## src/rtl/multi_ranging_ctrl.sv

```systemverilog
// Round-robin multi-channel ultrasonic ranging controller: fires one trigger at a
// time, times the echo pulse, converts it to cm and keeps a per-channel distance bank.
module multi_ranging_ctrl #(
    parameter int CH_NUM      = 4,
    parameter int DATA_W      = 16,
    parameter int TRIG_CYC    = 500,
    parameter int CYC_PER_CM  = 2900,
    parameter int MAX_CM      = 400,
    parameter int RISE_TO_CYC = 1_500_000,
    parameter int GAP_CYC     = 3_000_000,
    localparam int CH_W       = (CH_NUM > 1) ? $clog2(CH_NUM) : 1
) (
    input  logic                     CLK_50M,
    input  logic                     RST,
    input  logic                     enable,
    input  logic [DATA_W-1:0]        near_thr,
    input  logic [CH_NUM-1:0]        Echo,
    output logic [CH_NUM-1:0]        Trig,
    output logic [DATA_W-1:0]        o_data,
    output logic [CH_W-1:0]          o_ch,
    output logic                     o_valid,
    output logic                     o_timeout,
    output logic [CH_NUM*DATA_W-1:0] dist_all,
    output logic [CH_NUM-1:0]        near
);

    localparam int CNT_MAX0 = (TRIG_CYC > RISE_TO_CYC) ? TRIG_CYC : RISE_TO_CYC;
    localparam int CNT_MAX  = (CNT_MAX0 > GAP_CYC) ? CNT_MAX0 : GAP_CYC;
    localparam int CNT_W    = (CNT_MAX > 1) ? $clog2(CNT_MAX) : 1;
    localparam int SUB_W    = (CYC_PER_CM > 1) ? $clog2(CYC_PER_CM) : 1;

    localparam logic [CNT_W-1:0]  TRIG_LAST = CNT_W'(TRIG_CYC - 1);
    localparam logic [CNT_W-1:0]  RISE_LAST = CNT_W'(RISE_TO_CYC - 1);
    localparam logic [CNT_W-1:0]  GAP_LAST  = CNT_W'(GAP_CYC - 1);
    localparam logic [SUB_W-1:0]  SUB_LAST  = SUB_W'(CYC_PER_CM - 1);
    localparam logic [DATA_W-1:0] CM_MAX    = DATA_W'(MAX_CM);
    localparam logic [CH_W-1:0]   LAST_CH   = CH_W'(CH_NUM - 1);

    localparam logic [2:0] S_IDLE = 3'd0;
    localparam logic [2:0] S_TRIG = 3'd1;
    localparam logic [2:0] S_WAIT = 3'd2;
    localparam logic [2:0] S_MEAS = 3'd3;
    localparam logic [2:0] S_GAP  = 3'd4;

    logic [2:0]          r_state;
    logic [CH_W-1:0]     r_ch;
    logic [CNT_W-1:0]    r_cnt;
    logic [SUB_W-1:0]    r_sub;
    logic [DATA_W-1:0]   r_cm;
    logic [CH_NUM-1:0]   r_s1, r_s2, r_s3;
    logic [DATA_W-1:0]   r_data;
    logic [CH_W-1:0]     r_och;
    logic                r_valid;
    logic                r_tmo;
    logic [CH_NUM*DATA_W-1:0] r_dist;
    logic [CH_NUM-1:0]   r_near;

    logic                w_rise, w_fall, w_wrap, w_post, w_post_tmo;
    logic [DATA_W-1:0]   w_cm_next, w_post_val;

    // The measure window runs from the rise-detect cycle to the fall-detect cycle,
    // so the fall cycle's own count is included via w_cm_next.
    always_comb begin
        w_rise     = r_s2[r_ch] & ~r_s3[r_ch];
        w_fall     = ~r_s2[r_ch] & r_s3[r_ch];
        w_wrap     = (r_sub == SUB_LAST);
        w_cm_next  = w_wrap ? r_cm + 1'b1 : r_cm;
        w_post     = 1'b0;
        w_post_tmo = 1'b0;
        case (r_state)
            S_WAIT: if (!w_rise && r_cnt == RISE_LAST) begin
                w_post     = 1'b1;
                w_post_tmo = 1'b1;
            end
            S_MEAS: if (w_cm_next == CM_MAX) begin
                w_post     = 1'b1;
                w_post_tmo = 1'b1;
            end else if (w_fall) begin
                w_post     = 1'b1;
            end
            default: ;
        endcase
        w_post_val = w_post_tmo ? CM_MAX : w_cm_next;
    end

    // Decoded from the async-reset state so Trig drops the instant RST asserts.
    always_comb begin
        Trig = '0;
        if (r_state == S_TRIG) Trig[r_ch] = 1'b1;
    end

    always_ff @(posedge CLK_50M or negedge RST) begin
        if (!RST) begin
            r_state <= S_IDLE;
            r_ch    <= '0;
            r_cnt   <= '0;
            r_sub   <= '0;
            r_cm    <= '0;
            r_s1    <= '0;
            r_s2    <= '0;
            r_s3    <= '0;
        end else begin
            r_s1 <= Echo;
            r_s2 <= r_s1;
            r_s3 <= r_s2;
            case (r_state)
                S_IDLE: if (enable) begin
                    r_state <= S_TRIG;
                    r_cnt   <= '0;
                end
                S_TRIG: if (r_cnt == TRIG_LAST) begin
                    r_state <= S_WAIT;
                    r_cnt   <= '0;
                end else begin
                    r_cnt <= r_cnt + 1'b1;
                end
                S_WAIT: if (w_rise) begin
                    r_state <= S_MEAS;
                    r_sub   <= '0;
                    r_cm    <= '0;
                end else if (w_post) begin
                    r_state <= S_GAP;
                    r_cnt   <= '0;
                end else begin
                    r_cnt <= r_cnt + 1'b1;
                end
                S_MEAS: if (w_post) begin
                    r_state <= S_GAP;
                    r_cnt   <= '0;
                end else begin
                    r_sub <= w_wrap ? '0 : r_sub + 1'b1;
                    r_cm  <= w_cm_next;
                end
                S_GAP: if (r_cnt == GAP_LAST) begin
                    r_cnt   <= '0;
                    r_ch    <= (r_ch == LAST_CH) ? '0 : r_ch + 1'b1;
                    r_state <= enable ? S_TRIG : S_IDLE;
                end else begin
                    r_cnt <= r_cnt + 1'b1;
                end
                default: r_state <= S_IDLE;
            endcase
        end
    end

    always_ff @(posedge CLK_50M or negedge RST) begin
        if (!RST) begin
            r_valid <= 1'b0;
            r_data  <= '0;
            r_och   <= '0;
            r_tmo   <= 1'b0;
            r_dist  <= '0;
            r_near  <= '0;
        end else begin
            r_valid <= w_post;
            if (w_post) begin
                r_data <= w_post_val;
                r_och  <= r_ch;
                r_tmo  <= w_post_tmo;
                for (int unsigned k = 0; k < CH_NUM; k++) begin
                    if (r_ch == CH_W'(k)) begin
                        r_dist[k*DATA_W +: DATA_W] <= w_post_val;
                        r_near[k] <= !w_post_tmo && (w_post_val < near_thr);
                    end
                end
            end
        end
    end

    assign o_data    = r_data;
    assign o_ch      = r_och;
    assign o_valid   = r_valid;
    assign o_timeout = r_tmo;
    assign dist_all  = r_dist;
    assign near      = r_near;

endmodule

```

## config.mk

```make
export PLATFORM = ihp-sg13g2
export DESIGN_NAME = multi_ranging_ctrl
export DESIGN_NICKNAME = d
export VERILOG_FILES = /design/src/rtl/multi_ranging_ctrl.sv
export SDC_FILE = /design/constraint.sdc
export NUM_CORES = 1
export LEC_CHECK = 0
export ABC_CLOCK_PERIOD_IN_PS = 4600
export BUFFER_PORTS_ARGS = -buffer_cell sg13g2_buf_4
export CAP_MARGIN = 40
export CORE_MARGIN = 20
export CORE_UTILIZATION = 46
export DETAILED_ROUTE_END_ITERATION = 7
export PLACE_DENSITY = 0.77
export SYNTH_ARGS = -nofsm -noshare
export SYNTH_HDL_FRONTEND = slang
export SYNTH_SLANG_ARGS = --single-unit
```

## constraint.sdc

```tcl
create_clock -name CLK_50M -period 4.6 [get_ports CLK_50M]
set_clock_uncertainty 0.05 [all_clocks]
set_input_delay 0.92 -clock CLK_50M [delete_from_list [all_inputs] [get_ports CLK_50M]]
set_output_delay 0.92 -clock CLK_50M [all_outputs]
set_load 0.1 [all_outputs]
```

; ---- Word-level counts from Yosys, hierarchy flattened
; Index checks and enable logic that the tools add are counted.
[op_classes]
n_reduce_logical = 17
add_sub_neg = 4
muxes = 37
n_eq_ne = 19
n_div = 0
shift = 0
n_mul = 0
order_cmp = 3
bitwise = 4
[ops]
columns = op, n
row1 = 2-to-1 mux 22 bit, 6
row2 = one-hot mux 22 bit (5 select lines), 1
row3 = 2-to-1 mux 16 bit, 4
row4 = 2-to-1 mux 12 bit, 3
row5 = one-hot mux 16 bit (2 select lines), 1
row6 = one-hot mux 12 bit (2 select lines), 1
row7 = adder 22 x 1 -> 22 bit (second input constant), 1
row8 = == test 22 x 21 -> 1 bit (second input constant), 1
row9 = == test 22 bit (second input constant), 1
row10 = == test 22 x 9 -> 1 bit (second input constant), 1
row11 = adder 16 x 1 -> 16 bit (second input constant), 1
row12 = == test 16 x 9 -> 1 bit (second input constant), 1
row13 = < comparator 16 bit, 1
row14 = 2-to-1 mux 3 bit, 5
row15 = one-hot mux 3 bit (5 select lines), 1
row16 = adder 12 x 1 -> 12 bit (second input constant), 1
row17 = == test 12 bit (second input constant), 1
row18 = inequality test 2 bit (second input constant), 6
row19 = AND reduction 2 bit, 5
row20 = 2-to-1 mux 1 bit, 8
row21 = == test 3 x 2 -> 1 bit (second input constant), 2
row22 = AND reduction 3 bit, 2
row23 = nonzero test 5 bit, 1
row24 = binary-select mux 1 bit (select 2 bit), 2
row25 = other kinds (20), 27
[word_totals]
out_inout_bits = 92
in_bits = 23
romBits = 0
word_cells = 104
memories = 0
mem_bits_rw = 0
latch_bits = 0
regBits = 155

; ---- Depth between registers and ports, before layout
; Gate-level depths: netlist of the first run.
[logic_depth]
word_depth = 11
depth_mapped = 17
depth_no_buf = 11

; ---- Least setup slack after synthesis of the first run
; OpenSTA, ideal clock, no wires.
[synth_timing]
kind = reg-to-output
from = reg r_ch[1]
to = out Trig[2]
required_ns = 3.630
arrival_time_ns = 1.195
stages_incl_launch_ff = 4
path_buffers = 1
slack_ns = 2.435
path_cell_list = dfrbpq_1 buf_1 nand2b_1 nor2_1
[synth_via]
elab_chain_len = 5
[synth_rtl]
columns = element, line
row1 = start: declaration, 46  ; logic [CH_W-1:0] r_ch;
row2 = start signal: assignment, 136  ; r_ch <= (r_ch == LAST_CH) ? '0 : r_ch + 1'b1;
row3 = < comparator 2 x 3 -> 1 bit (not written as such) or >= comparator 2 x 1 -> 1 bit (tied branches), 89  ; if (r_state == S_TRIG) Trig[r_ch] = 1'b1;
row4 = logical AND 1 bit (not written as such), 89
row5 = 2-to-1 mux 1 bit (not written as such), 89
row6 = demux 1 bit (select 2 bit) *, 89
row7 = 2-to-1 mux 4 bit *, 89
row8 = end: declaration, 18  ; output logic [CH_NUM-1:0] Trig,
; Every way passes the cells marked *; elsewhere a longest branch is shown, timed or not.

; ---- Worst setup path in the final report of the first run
[layout_timing]
from = reg r_sub[0]
to = reg r_cnt[16]
[layout_via]
elab_chain_len = 8
[layout_rtl]
columns = element, line
row1 = start: declaration, 48  ; logic [SUB_W-1:0] r_sub;
row2 = start signal: assignment, 131  ; r_sub <= w_wrap ? '0 : r_sub + 1'b1;
row3 = == test 12 bit *, 66  ; w_wrap = (r_sub == SUB_LAST);
row4 = 2-to-1 mux 16 bit *, 67  ; w_cm_next = w_wrap ? r_cm + 1'b1 : r_cm;
row5 = == test 16 x 9 -> 1 bit *, 75  ; S_MEAS: if (w_cm_next == CM_MAX) begin
row6 = 2-to-1 mux 1 bit *, 75
row7 = one-hot mux 1 bit (2 select lines) *, 70  ; case (r_state)
row8 = 2-to-1 mux 22 bit, 121  ; end else if (w_post) begin
row9 = 2-to-1 mux 22 bit, 117  ; S_WAIT: if (w_rise) begin
row10 = one-hot mux 22 bit (5 select lines), 106  ; case (r_state)
row11 = end signal: assignment, 115  ; r_cnt <= r_cnt + 1'b1;
row12 = end signal: assignment, 125  ; r_cnt <= r_cnt + 1'b1;
row13 = end signal: assignment, 139  ; r_cnt <= r_cnt + 1'b1;
row14 = end: declaration, 47  ; logic [CNT_W-1:0] r_cnt;
; Every way passes the cells marked *; elsewhere a longest branch is shown, timed or not. The select of a mux whose other input is x is not followed.
; A chain may end at the register's enable or synchronous reset.

==> flow_summary_export.csv, run 1 <==
group,metric,value,unit
synthesis,synth_area_leader_cell,"dfrbpq_1",
floorplanning,nWellTaps,0,
cts,cts_setup_buffers,0,
cts,clk_pin_slew,30,ps
drt,route.metal4.wl,1.07,mm
floorplanning,die_x,218,microns
timing,period_minus_slack,3020,ps
synthesis,synth_area_per_cell,16.8,sq um
synthesis,ys_seq_elements,155,
synthesis,syn_nets,886,
cts,h-tree-depth,5,
cells_and_area,instances_no_fill,1027,
cts,clkLatencyLatePin,370,ps
floorplanning,core_area,30900,sq um
placement,io_buffer_count,114,
drt,wirelength,31.1,mm
cells_and_area,final_nets,1047,
drt,vias,6762,
pwr,pwr-share-seq,48.9,%
drt,drc,0,
worst_setup_path,cp-end-kind,"flip-flop",
grt,grt.total_usage,8.62,%
cells_and_area,antenna_cells,0,
synthesis,syn-cell-area,14500,sq um
drt,final_antenna_net_count,0,
placement,place_ws,1670,ps
status,status,"complete, but fails checks",
pwr,clock_power_share,38.3,%
pwr,p_sw_share,21.4,%
cts,clock_path_buffers,3,
timing,worst_slack,1580,ps
floorplanning,initial_core_util,47.1,%
synthesis,ys.flop_type,"dfrbpq_1",
pwr,p_per_area,223,nW/um^2
cells_and_area,stdcell_area,17500,sq um
grt,grt_pass1_vias,6664,
grt,grt_start_max_net_pins,17,
synthesis,synth.top_cell.area_share,52.2,%
cts,cts_tree,"done",
grt,antenna_found_initial,0,
worst_setup_path,crit_required,4790,ps
synthesis,synth_comb_area_leader,"simple AND/OR/NAND/NOR gates",
worst_setup_path,arrival,3210,ps
cts,postCtsHoldBufs,0,
cts,clock_sinks,155,
drt,drtIter0Drc,374,
cts,cts_resized,0,
pwr,p_int,3.07,mW
timing,drv_slew,0,
drt,wl_metal3,14.2,mm
synthesis,synthTopCellsByArea,"dfrbpq_1 52%, o21ai_1 6.1%, nand2_1 4.8%",
drt,via_per_inst,6.58,
timing,worst_hold_slack,138,ps
drt,avgRoutedWirePerCell,30.3,microns
timing,period_share,65.6,%
timing,tightest_slew,550,ps
floorplanning,dieArea,47400,sq um
pwr,p_sw,839,uW
placement,gp_congestion,0.535,
worst_hold_path,hp-class,"flip-flop to flip-flop",
cts,cts-root-buf,"buf_8",
cells_and_area,area_growth,20.5,%
pwr,p_total,3.91,mW
worst_setup_path,crit_type,"flip-flop to flip-flop",
timing,drv_fanout,1,
worst_setup_path,path_max_fanout,8,
synthesis,netlist-cell-type-count,39,
cells_and_area,final_core_util,56.7,%
placement,hpwl,23.7,mm
floorplanning,row_count,46,
run,max_cap_viol_count,0,
synthesis,ys_seq_area_share,52.2,%
drt,wl_metal2,15.8,mm
worst_setup_path,startpoint_type,"flip-flop",
timing,maxSlewHeadroom,78.1,%
timing,rsz0062_at_grt,"false",
cells_and_area,drive_above_1_share,17.5,%
pwr,pwr-share-comb,12.8,%
grt,grt_pass1_wl,47.3,mm
drt,first_pass_iters,5,
timing,setup-tns-final,0,ps
status,violations,"fanout limit",
synthesis,synth_compound_area_share,11.5,%
timing,finalHoldViolations,0,
timing,setup_viol,0,
placement,dp_cells,973,
pwr,leakage,970,nW
timing,fmax,331,MHz
floorplanning,io-pin-count,115,
synthesis,synth_simple_gate_area_share,21.5,%
synthesis,synth_xor_area_share,4.79,%
placement,post_dp_cell_area,16000,sq um
pwr,max-vdd-ir-drop,6480,uV
cts,cts_buffers,49,
synthesis,yosysWarningCount,1,
grt,grt.overflow.total,0,
synthesis,synthCells,863,
floorplanning,die_height,218,microns
synthesis,synth_mux_area_share,3.78,%
==> area by class of cell <==
cell class                 instances  area [sq um]
sequential                       155          7590
clock buffer                      49          1500
multi-input combinational        598          6050
fill                            1587         13400
inverter                          40           220
clock inverter                     5          27.2
timing repair buffer             180          2130
==> cell families after synthesis <==
family                    Yosys count
and+or+nand+nor                   353
AOI/OAI and AO/OA                 169
DFF                               155
buffers and inverters             110
xor gates and xnor gates           48
muxes                              28
==> flip-flops by register name (all words and copies together) (netlist names), 12 cells and up <==
register	cells
r_cnt	22
r_sub	12
dist_all	64
o_data	16
r_cm	16
==> cells in the mapped netlist, types with 3 or more instances <==
library cell / instances
a21o_1: 14
a21oi_1: 29
a221oi_1: 7
a22oi_1: 20
and2_1: 12
and3_1: 9
and4_1: 7
buf_1: 34
buf_2: 23
buf_4: 9
buf_8: 4
dfrbpq_1: 155
inv_1: 39
mux2_1: 25
nand2_1: 97
nand2b_1: 17
nand3_1: 30
nand3b_1: 5
nand4_1: 22
nor2_1: 85
nor2b_1: 9
nor3_1: 18
nor3_2: 4
nor4_1: 16
nor4_2: 3
o21ai_1: 97
or2_1: 10
xnor2_1: 25
xor2_1: 23
==> worst paths after layout <==
check	startpoint	endpoint	slack [ps]	cells after the start
setup / recovery	r_sub[0]	r_cnt[16]	1580	13
hold / removal	r_s1[3]	r_s2[3]	140	0
hold reg to reg	r_s1[3]	r_s2[3]	140	0
max in group asynchronous	RST	o_data[1]	2800	5
setup reg to reg	r_sub[0]	r_cnt[16]	1580	13
min in group asynchronous	RST	r_cnt[8]	700	1
==> per-layer routing <==
layer | share of wire, % | up-vias | global-route usage, %
Metal3 | 46 | 164 | 13.8
Metal4 | 3.4 | 5 | 0.287
Metal1 | - | 3400 | -
Metal2 | 51 | 3193 | 21.2
Metal5 | 0.039 | - | 0
==> worst max-delay path, stage by stage, from the launching register on <==
cell      delay, ps
dfrbpq_1        240
and4_1          210
nand4_1         280
buf_1           180
nor4_2          180
mux2_2          170
and4_2          220
nor3_2           60
buf_1           170
a221oi_1        500
buf_1           260
nand4_1         170
xor2_1          140
nor2_2           60
==> power groups by stage <==
stage	Clock [mW]	Combinational (mW)	Sequential, mW
4_1_cts	1.51	0.498	1.92
5_1_grt	1.57	0.550	1.92
3_5_place_dp	0	0.494	1.93
2_1_floorplan	0	0.372	1.95
6_report	1.50	0.500	1.92
3_3_place_gp	0	0.493	1.93
==> cell usage in the layout (no fill, tap or decap), types with 9 or more instances in the layout <==
cell type    n
dfrbpq_1   155
buf_4      114
nand2_1     97
o21ai_1     97
nor2_1      85
buf_1       66
inv_1       44
buf_8       33
nand3_1     30
a21oi_1     29
xnor2_1     25
mux2_1      25
xor2_1      23
nand4_1     22
a22oi_1     20
nor3_1      18
nand2b_1    17
nor4_1      16
buf_16      16
a21o_1      14
and2_1      12
or2_1       10
nor2b_1      9
and3_1       9
Power figures use the tool's default switching activity.
==> run 2, diff against run 1 <==
ABC_AREA = 1   (was default)
ABC_CLOCK_PERIOD_IN_PS = 3100   (was 4600)
PLACE_DENSITY = 0.78   (was 0.77)
clock period = 3.1 ns   (was 4.6 ns; I/O delays follow)
==> run 2 against run 1 <==
Non-clock buffer count is 6 higher; the run still ends with fanout limit unresolved; clock power is 47% higher; setup slack worse by 1400 ps; sequential power is 40% higher; via count is 4.7% lower; utilization is 2.7 points higher; critical path depth is 6 higher; clock-buffer cell count stayed put.
==> flow_summary_export.csv, run 2 <==
group,metric,value,unit
status,status,"complete, but fails checks",
status,violations,"fanout limit",
cts,clkLatencyLatePin,370,ps
floorplanning,dieArea,43900,sq um
synthesis,synth_area_leader_cell,"dfrbpq_1",
synthesis,synthCells,833,
grt,grt_pass1_wl,44.3,mm
cts,h-tree-depth,5,
cells_and_area,largest_reg_flops,64,
synthesis,ys_seq_elements,155,
synthesis,netlist-cell-type-count,32,
cts,clock_sinks,155,
timing,drv_slew,0,
cells_and_area,final_common_cell,"nand2_1",
worst_setup_path,path_cells,"inv_4 > nand2_1 > nor2_2 > nor2b_1 > nand4_1 > nor3_2 > nand3_1 > nor3_2 > nand3_1 > nand2_1 > nand3_1 > a21oi_2 > buf_1 > nor2_1 > inv_1 > buf_1 > buf_2 > nand2_1 > o21ai_1",
floorplanning,nWellTaps,0,
timing,maxSlewHeadroom,87.2,%
placement,gp_congestion,0.578,
floorplanning,die_height,209,microns
timing,worst_hold_slack,137,ps
pwr,p_per_area,297,nW/um^2
grt,grt.total_usage,8.77,%
timing,rsz0062_at_grt,"true",
cts,cts_buffers,49,
worst_setup_path,path_max_fanout,8,
floorplanning,io-pin-count,115,
synthesis,syn-cell-area,13200,sq um
worst_setup_path,startpoint_type,"flip-flop",
timing,setup_viol,0,
synthesis,yosysMostFrequentCell,"nand2_1",
drt,wl_metal3,13.1,mm
floorplanning,row_count,44,
pwr,leakage,841,nW
floorplanning,core_area,28100,sq um
grt,grt.overflow.total,0,
timing,fmax,345,MHz
grt,grt_pass1_vias,6458,
placement,place_ws,147,ps
timing,period_share,93.4,%
cells_and_area,final_core_util,59.5,%
drt,vias,6445,
worst_setup_path,crit_required,3280,ps
drt,avgRoutedWirePerCell,27.4,microns
placement,io_buffer_count,114,
cts,cts_tree,"done",
synthesis,synth_comb_area_leader,"simple AND/OR/NAND/NOR gates",
drt,first_pass_iters,5,
worst_hold_path,hp-class,"flip-flop to flip-flop",
synthesis,ys.flop_type,"dfrbpq_1",
synthesis,synthTopCellsByCount,"171 x nand2_1, 155 x dfrbpq_1, 109 x o21ai_1",
cts,clk_pin_slew,30,ps
cts,cts-root-buf,"buf_8",
drt,route.metal4.wl,1.19,mm
timing,drv_fanout,1,
worst_setup_path,cp-end-kind,"flip-flop",
drt,final_antenna_net_count,0,
worst_setup_path,arrival,3080,ps
drt,wirelength,28.7,mm
synthesis,synthTopCellsByArea,"dfrbpq_1 57%, nand2_1 9.4%, o21ai_1 7.5%",
synthesis,synth_compound_area_share,11.0,%
run,max_cap_viol_count,0,
cells_and_area,final_nets,1067,
grt,grt_start_max_net_pins,17,
cells_and_area,antenna_cells,0,
drt,wl_metal2,14.4,mm
cells_and_area,final_cell_mix,"171 x nand2_1, 155 x dfrbpq_1, 115 x buf_4, 109 x o21ai_1, 97 x inv_1",
synthesis,synth_area_per_cell,15.9,sq um
worst_setup_path,cpMaxStageDelayCell,"dfrbpq_1",
placement,hpwl,21.9,mm
synthesis,synth.top_cell.area_share,57.5,%
synthesis,synth_xor_area_share,2.20,%
worst_setup_path,critical_path.max_stage_delay,210,ps
drt,via_per_inst,6.16,
cells_and_area,drive_above_1_share,18.6,%
timing,finalHoldViolations,0,
timing,period_minus_slack,2890,ps
synthesis,ys_seq_area_share,57.5,%
drt,drtIter0Drc,318,
cells_and_area,area_growth,26.5,%
timing,tightest_slew,322,ps
floorplanning,initial_core_util,47.0,%
synthesis,syn_nets,856,
floorplanning,die_x,209,microns
synthesis,synth_simple_gate_area_share,23.4,%
pwr,max-vdd-ir-drop,5940,uV
worst_setup_path,path_buf_inv,5,
timing,worst_slack,205,ps
drt,drc,0,
synthesis,yosysWarningCount,1,
grt,antenna_found_initial,0,
worst_setup_path,path_delay_family,"simple AND/OR/NAND/NOR gates",
synthesis,synth_mux_area_share,0,%
cts,clock_path_buffers,3,
worst_setup_path,crit_type,"flip-flop to flip-flop",
## run 2: power breakdown
| part | total (mW) | switching (mW) | internal [mW] |
|---|---|---|---|
| clock network | 2.21 | 0.677 | 1.53 |
| registers | 2.69 | 0.00136 | 2.69 |
| logic | 0.0599 | 0.0380 | 0.0218 |
| total | 4.96 | 0.716 | 4.24 |
## run 2: per-stage QoR
stage	TNS (ps)	std cells	area [sq um]	total power, mW
2_1_floorplan	0	833	13200	2.72
6_report	0	1047	16700	4.96
5_1_grt	-20.9	1047	16700	5.07
3_5_place_dp	0	987	15100	2.77
4_1_cts	0	1041	16600	4.97
3_3_place_gp	0	987	15100	2.77
## run 2: area by class of cell
class | count | area [sq um]
multi-input combinational | 555 | 4840
timing repair buffer | 186 | 2190
clock inverter | 5 | 27.2
inverter | 97 | 552
clock buffer | 49 | 1500
fill | 1420 | 11400
sequential | 155 | 7590
## run 2: cells by family after synthesis
family / after synthesis
AO/OA/AOI/OAI: 157
buffers and inverters: 123
XOR/XNOR: 20
flip-flops: 155
AND/OR/NAND/NOR: 378
## run 2: final timing paths
kind | cells after the start | startpoint | to | slack, ps
max in group asynchronous | 4 | RST | dist_all[61] | 1820
worst max-delay path | 19 | r_sub[7] | dist_all[3] | 210
min in group asynchronous | 1 | RST | r_cnt[18] | 430
worst min-delay path | 0 | r_s1[2] | r_s2[2] | 140
worst max register to register | 19 | r_sub[7] | dist_all[3] | 210
worst min register to register | 0 | r_s1[2] | r_s2[2] | 140
## run 2: timing repair
action | in CTS | in global routing
gates resized for setup | 0 | 4
setup endpoints to repair | 0 | 26
hold buffers | 0 | 0
setup buffers | 0 | 6
## run 2: metal layers
metal	GRT usage (%)	share of wire (%)
Metal4	0.301	4.1
Metal5	0	0
Metal2	21.3	50
Metal3	14.2	46
==> run 3, diff against run 2 <==
CORE_UTILIZATION = 57   (was 46)
PLACE_DENSITY = 0.92   (was 0.78)
==> run 3 against run 2 <==
The run still ends with fanout limit unresolved; cell count increased by 0.76%; sequential share of layout area decreased by 0.25 points; utilization increased by 16 points; die area decreased by 16%; setup slack got worse by 120 ps; critical path depth increased by 5; total power increased by 0.72%; clock-buffer cell count unchanged; critical endpoint is now near[3].
==> flow_summary_export.csv, run 3 (synthesis gave the netlist of run 2 again) <==
group,metric,value,unit
status,status,"complete, but fails checks",
status,violations,"fanout limit",
timing,tightest_slew,365,ps
worst_setup_path,crit_required,3300,ps
grt,gr-usage-metal4,1.34,%
worst_setup_path,rr_worst_depth,24,
worst_hold_path,min_path_cells,0,
cells_and_area,drive_above_1_share,18.9,%
pwr,p_per_area,297,nW/um^2
worst_hold_path,hp-class,"flip-flop to flip-flop",
drt,wirelength,34.0,mm
drt,avgRoutedWirePerCell,32.2,microns
cts,h-tree-depth,5,
timing,drv_slew,0,
cts,clk_pin_slew,30,ps
floorplanning,row_count,39,
timing,setup_viol,0,
placement,io_buffer_count,114,
worst_setup_path,rrSetupSlack,90,ps
cts,clkLatencyLatePin,370,ps
cts,clock_sinks,155,
timing,drv_fanout,1,
timing,maxSlewHeadroom,85.4,%
grt,grt_start_max_net_pins,17,
worst_setup_path,r2r_start,"r_sub[5]",
cells_and_area,largest_reg_flops,64,
grt,metal2_usage,32.7,%
run,max_cap_viol_count,0,
timing,period_minus_slack,3010,ps
cts,cts_buffers,49,
floorplanning,io-pin-count,115,
drt,vias,7186,
timing,finalHoldViolations,0,
placement,hpwl,22.4,mm
drt,first_pass_iters,5,
drt,final_antenna_net_count,0,
worst_hold_path,min_from,"r_s1[1]",
floorplanning,dieArea,37000,sq um
grt,grt_use_metal3,16.5,%
floorplanning,nWellTaps,0,
worst_setup_path,startpoint_type,"flip-flop",
worst_setup_path,path_max_fanout,7,
timing,worst_hold_slack,139,ps
grt,grt_pass1_wl,50.0,mm
floorplanning,initial_core_util,59.1,%
placement,post_dp_cell_area,15100,sq um
grt,grt.total_usage,12.1,%
cts,postCtsHoldBufs,0,
cells_and_area,final_cell_mix,"168 x nand2_1, 155 x dfrbpq_1, 114 x buf_4, 109 x o21ai_1, 97 x inv_1",
cells_and_area,final_core_util,75.1,%
placement,gp_congestion,0.529,
timing,fmax,332,MHz
cells_and_area,fillers,820,
worst_setup_path,arrival,3220,ps
pwr,leakage,507,nW
cells_and_area,antenna_cells,0,
pwr,max-vdd-ir-drop,4970,uV
cells_and_area,stdcell_area,16800,sq um
drt,drc,0,
grt,grt_pass1_vias,6560,
worst_setup_path,cp-end-kind,"flip-flop",
cells_and_area,final_nets,1075,
cts,cts-root-buf,"buf_8",
cells_and_area,area_growth,27.2,%
worst_setup_path,rr_endpoint,"near[3]",
grt,grt.overflow.total,0,
worst_setup_path,crit_type,"flip-flop to flip-flop",
cts,cts_tree,"done",
worst_hold_path,hold_end,"r_s2[1]",
floorplanning,die_height,192,microns
floorplanning,core_area,22400,sq um
grt,grt.busiest_layer,"Metal2",
cts,clock_path_buffers,3,
floorplanning,die_x,192,microns
drt,via_per_inst,6.81,
grt,antenna_found_initial,0,
drt,drtIter0Drc,772,
cells_and_area,final_common_cell,"nand2_1",
timing,period_share,97.2,%
==> run 3: area by class of cell <==
type                            count  area, sq um  area share [%]
Sequential cell                   155         7590            45.2
Multi-Input combinational cell    555         4870            29.0
Clock buffer                       49         1500            8.95
Inverter                           97          552            3.28
Timing Repair Buffer              194         2260            13.4
Clock inverter                      5         27.2           0.162
==> run 3: per-stage QoR <==
step | TNS, ps | cells | setup WS [ps] | total power, mW
global route | -234 | 1055 | -57.6 | 5.08
global placement | 0 | 992 | 340 | 2.77
CTS | 0 | 1046 | 18.9 | 4.98
detailed placement | 0 | 992 | 211 | 2.77
finish | 0 | 1055 | 87.4 | 4.99
floorplan | 0 | 833 | 667 | 2.72
==> run 3: per-layer routing <==
metal   wire [microns]  share of wire, %
Metal3           13200                39
Metal4            3770                11
Metal2           17000                50
Metal5              84              0.25
==> run 3: timing repair <==
item                                    CTS  global route
resized for setup                         0             9
endpoints found under the setup margin    0            61
setup buffers                             0             9
hold endpoints to repair                  0             0
==> run 3: worst max path at each step <==
stage,startpoint,to,slack [ps]
final,r_sub[5],near[3],90
after global routing,r_sub[5],near[0],-60
after CTS,r_sub[6],near[1],20
after detailed placement,r_sub[6],near[3],210
after global placement,r_sub[7],near[1],340
after floorplan,r_sub[7],near[0],670
==> run 3: report_power, final <==
part           total (mW)  switching (mW)  internal (mW)
Clock                2.24           0.710           1.53
Combinational      0.0623          0.0403         0.0219
Sequential           2.69         0.00150           2.69
Total                4.99           0.752           4.24
==> run 3: worst max-delay path, stage by stage (launching register included) <==
cell      delay (ps)
dfrbpq_1         190
inv_1             80
nand2_2           70
nor2_2            50
nand2_1           50
nor2b_1          100
nand4_1          200
nor3_2           150
nand3_1          180
nor3_2           130
nand3_1          170
nand2_2           90
nand2_1           80
nand2_2           80
nand2_2          130
buf_8            120
nand2_2           80
or2_1            110
nand4_1          240
nor4_2           180
nand2_1          100
nand2_1           60
nand2_2           80
nand3_1           60
nand2_1           60
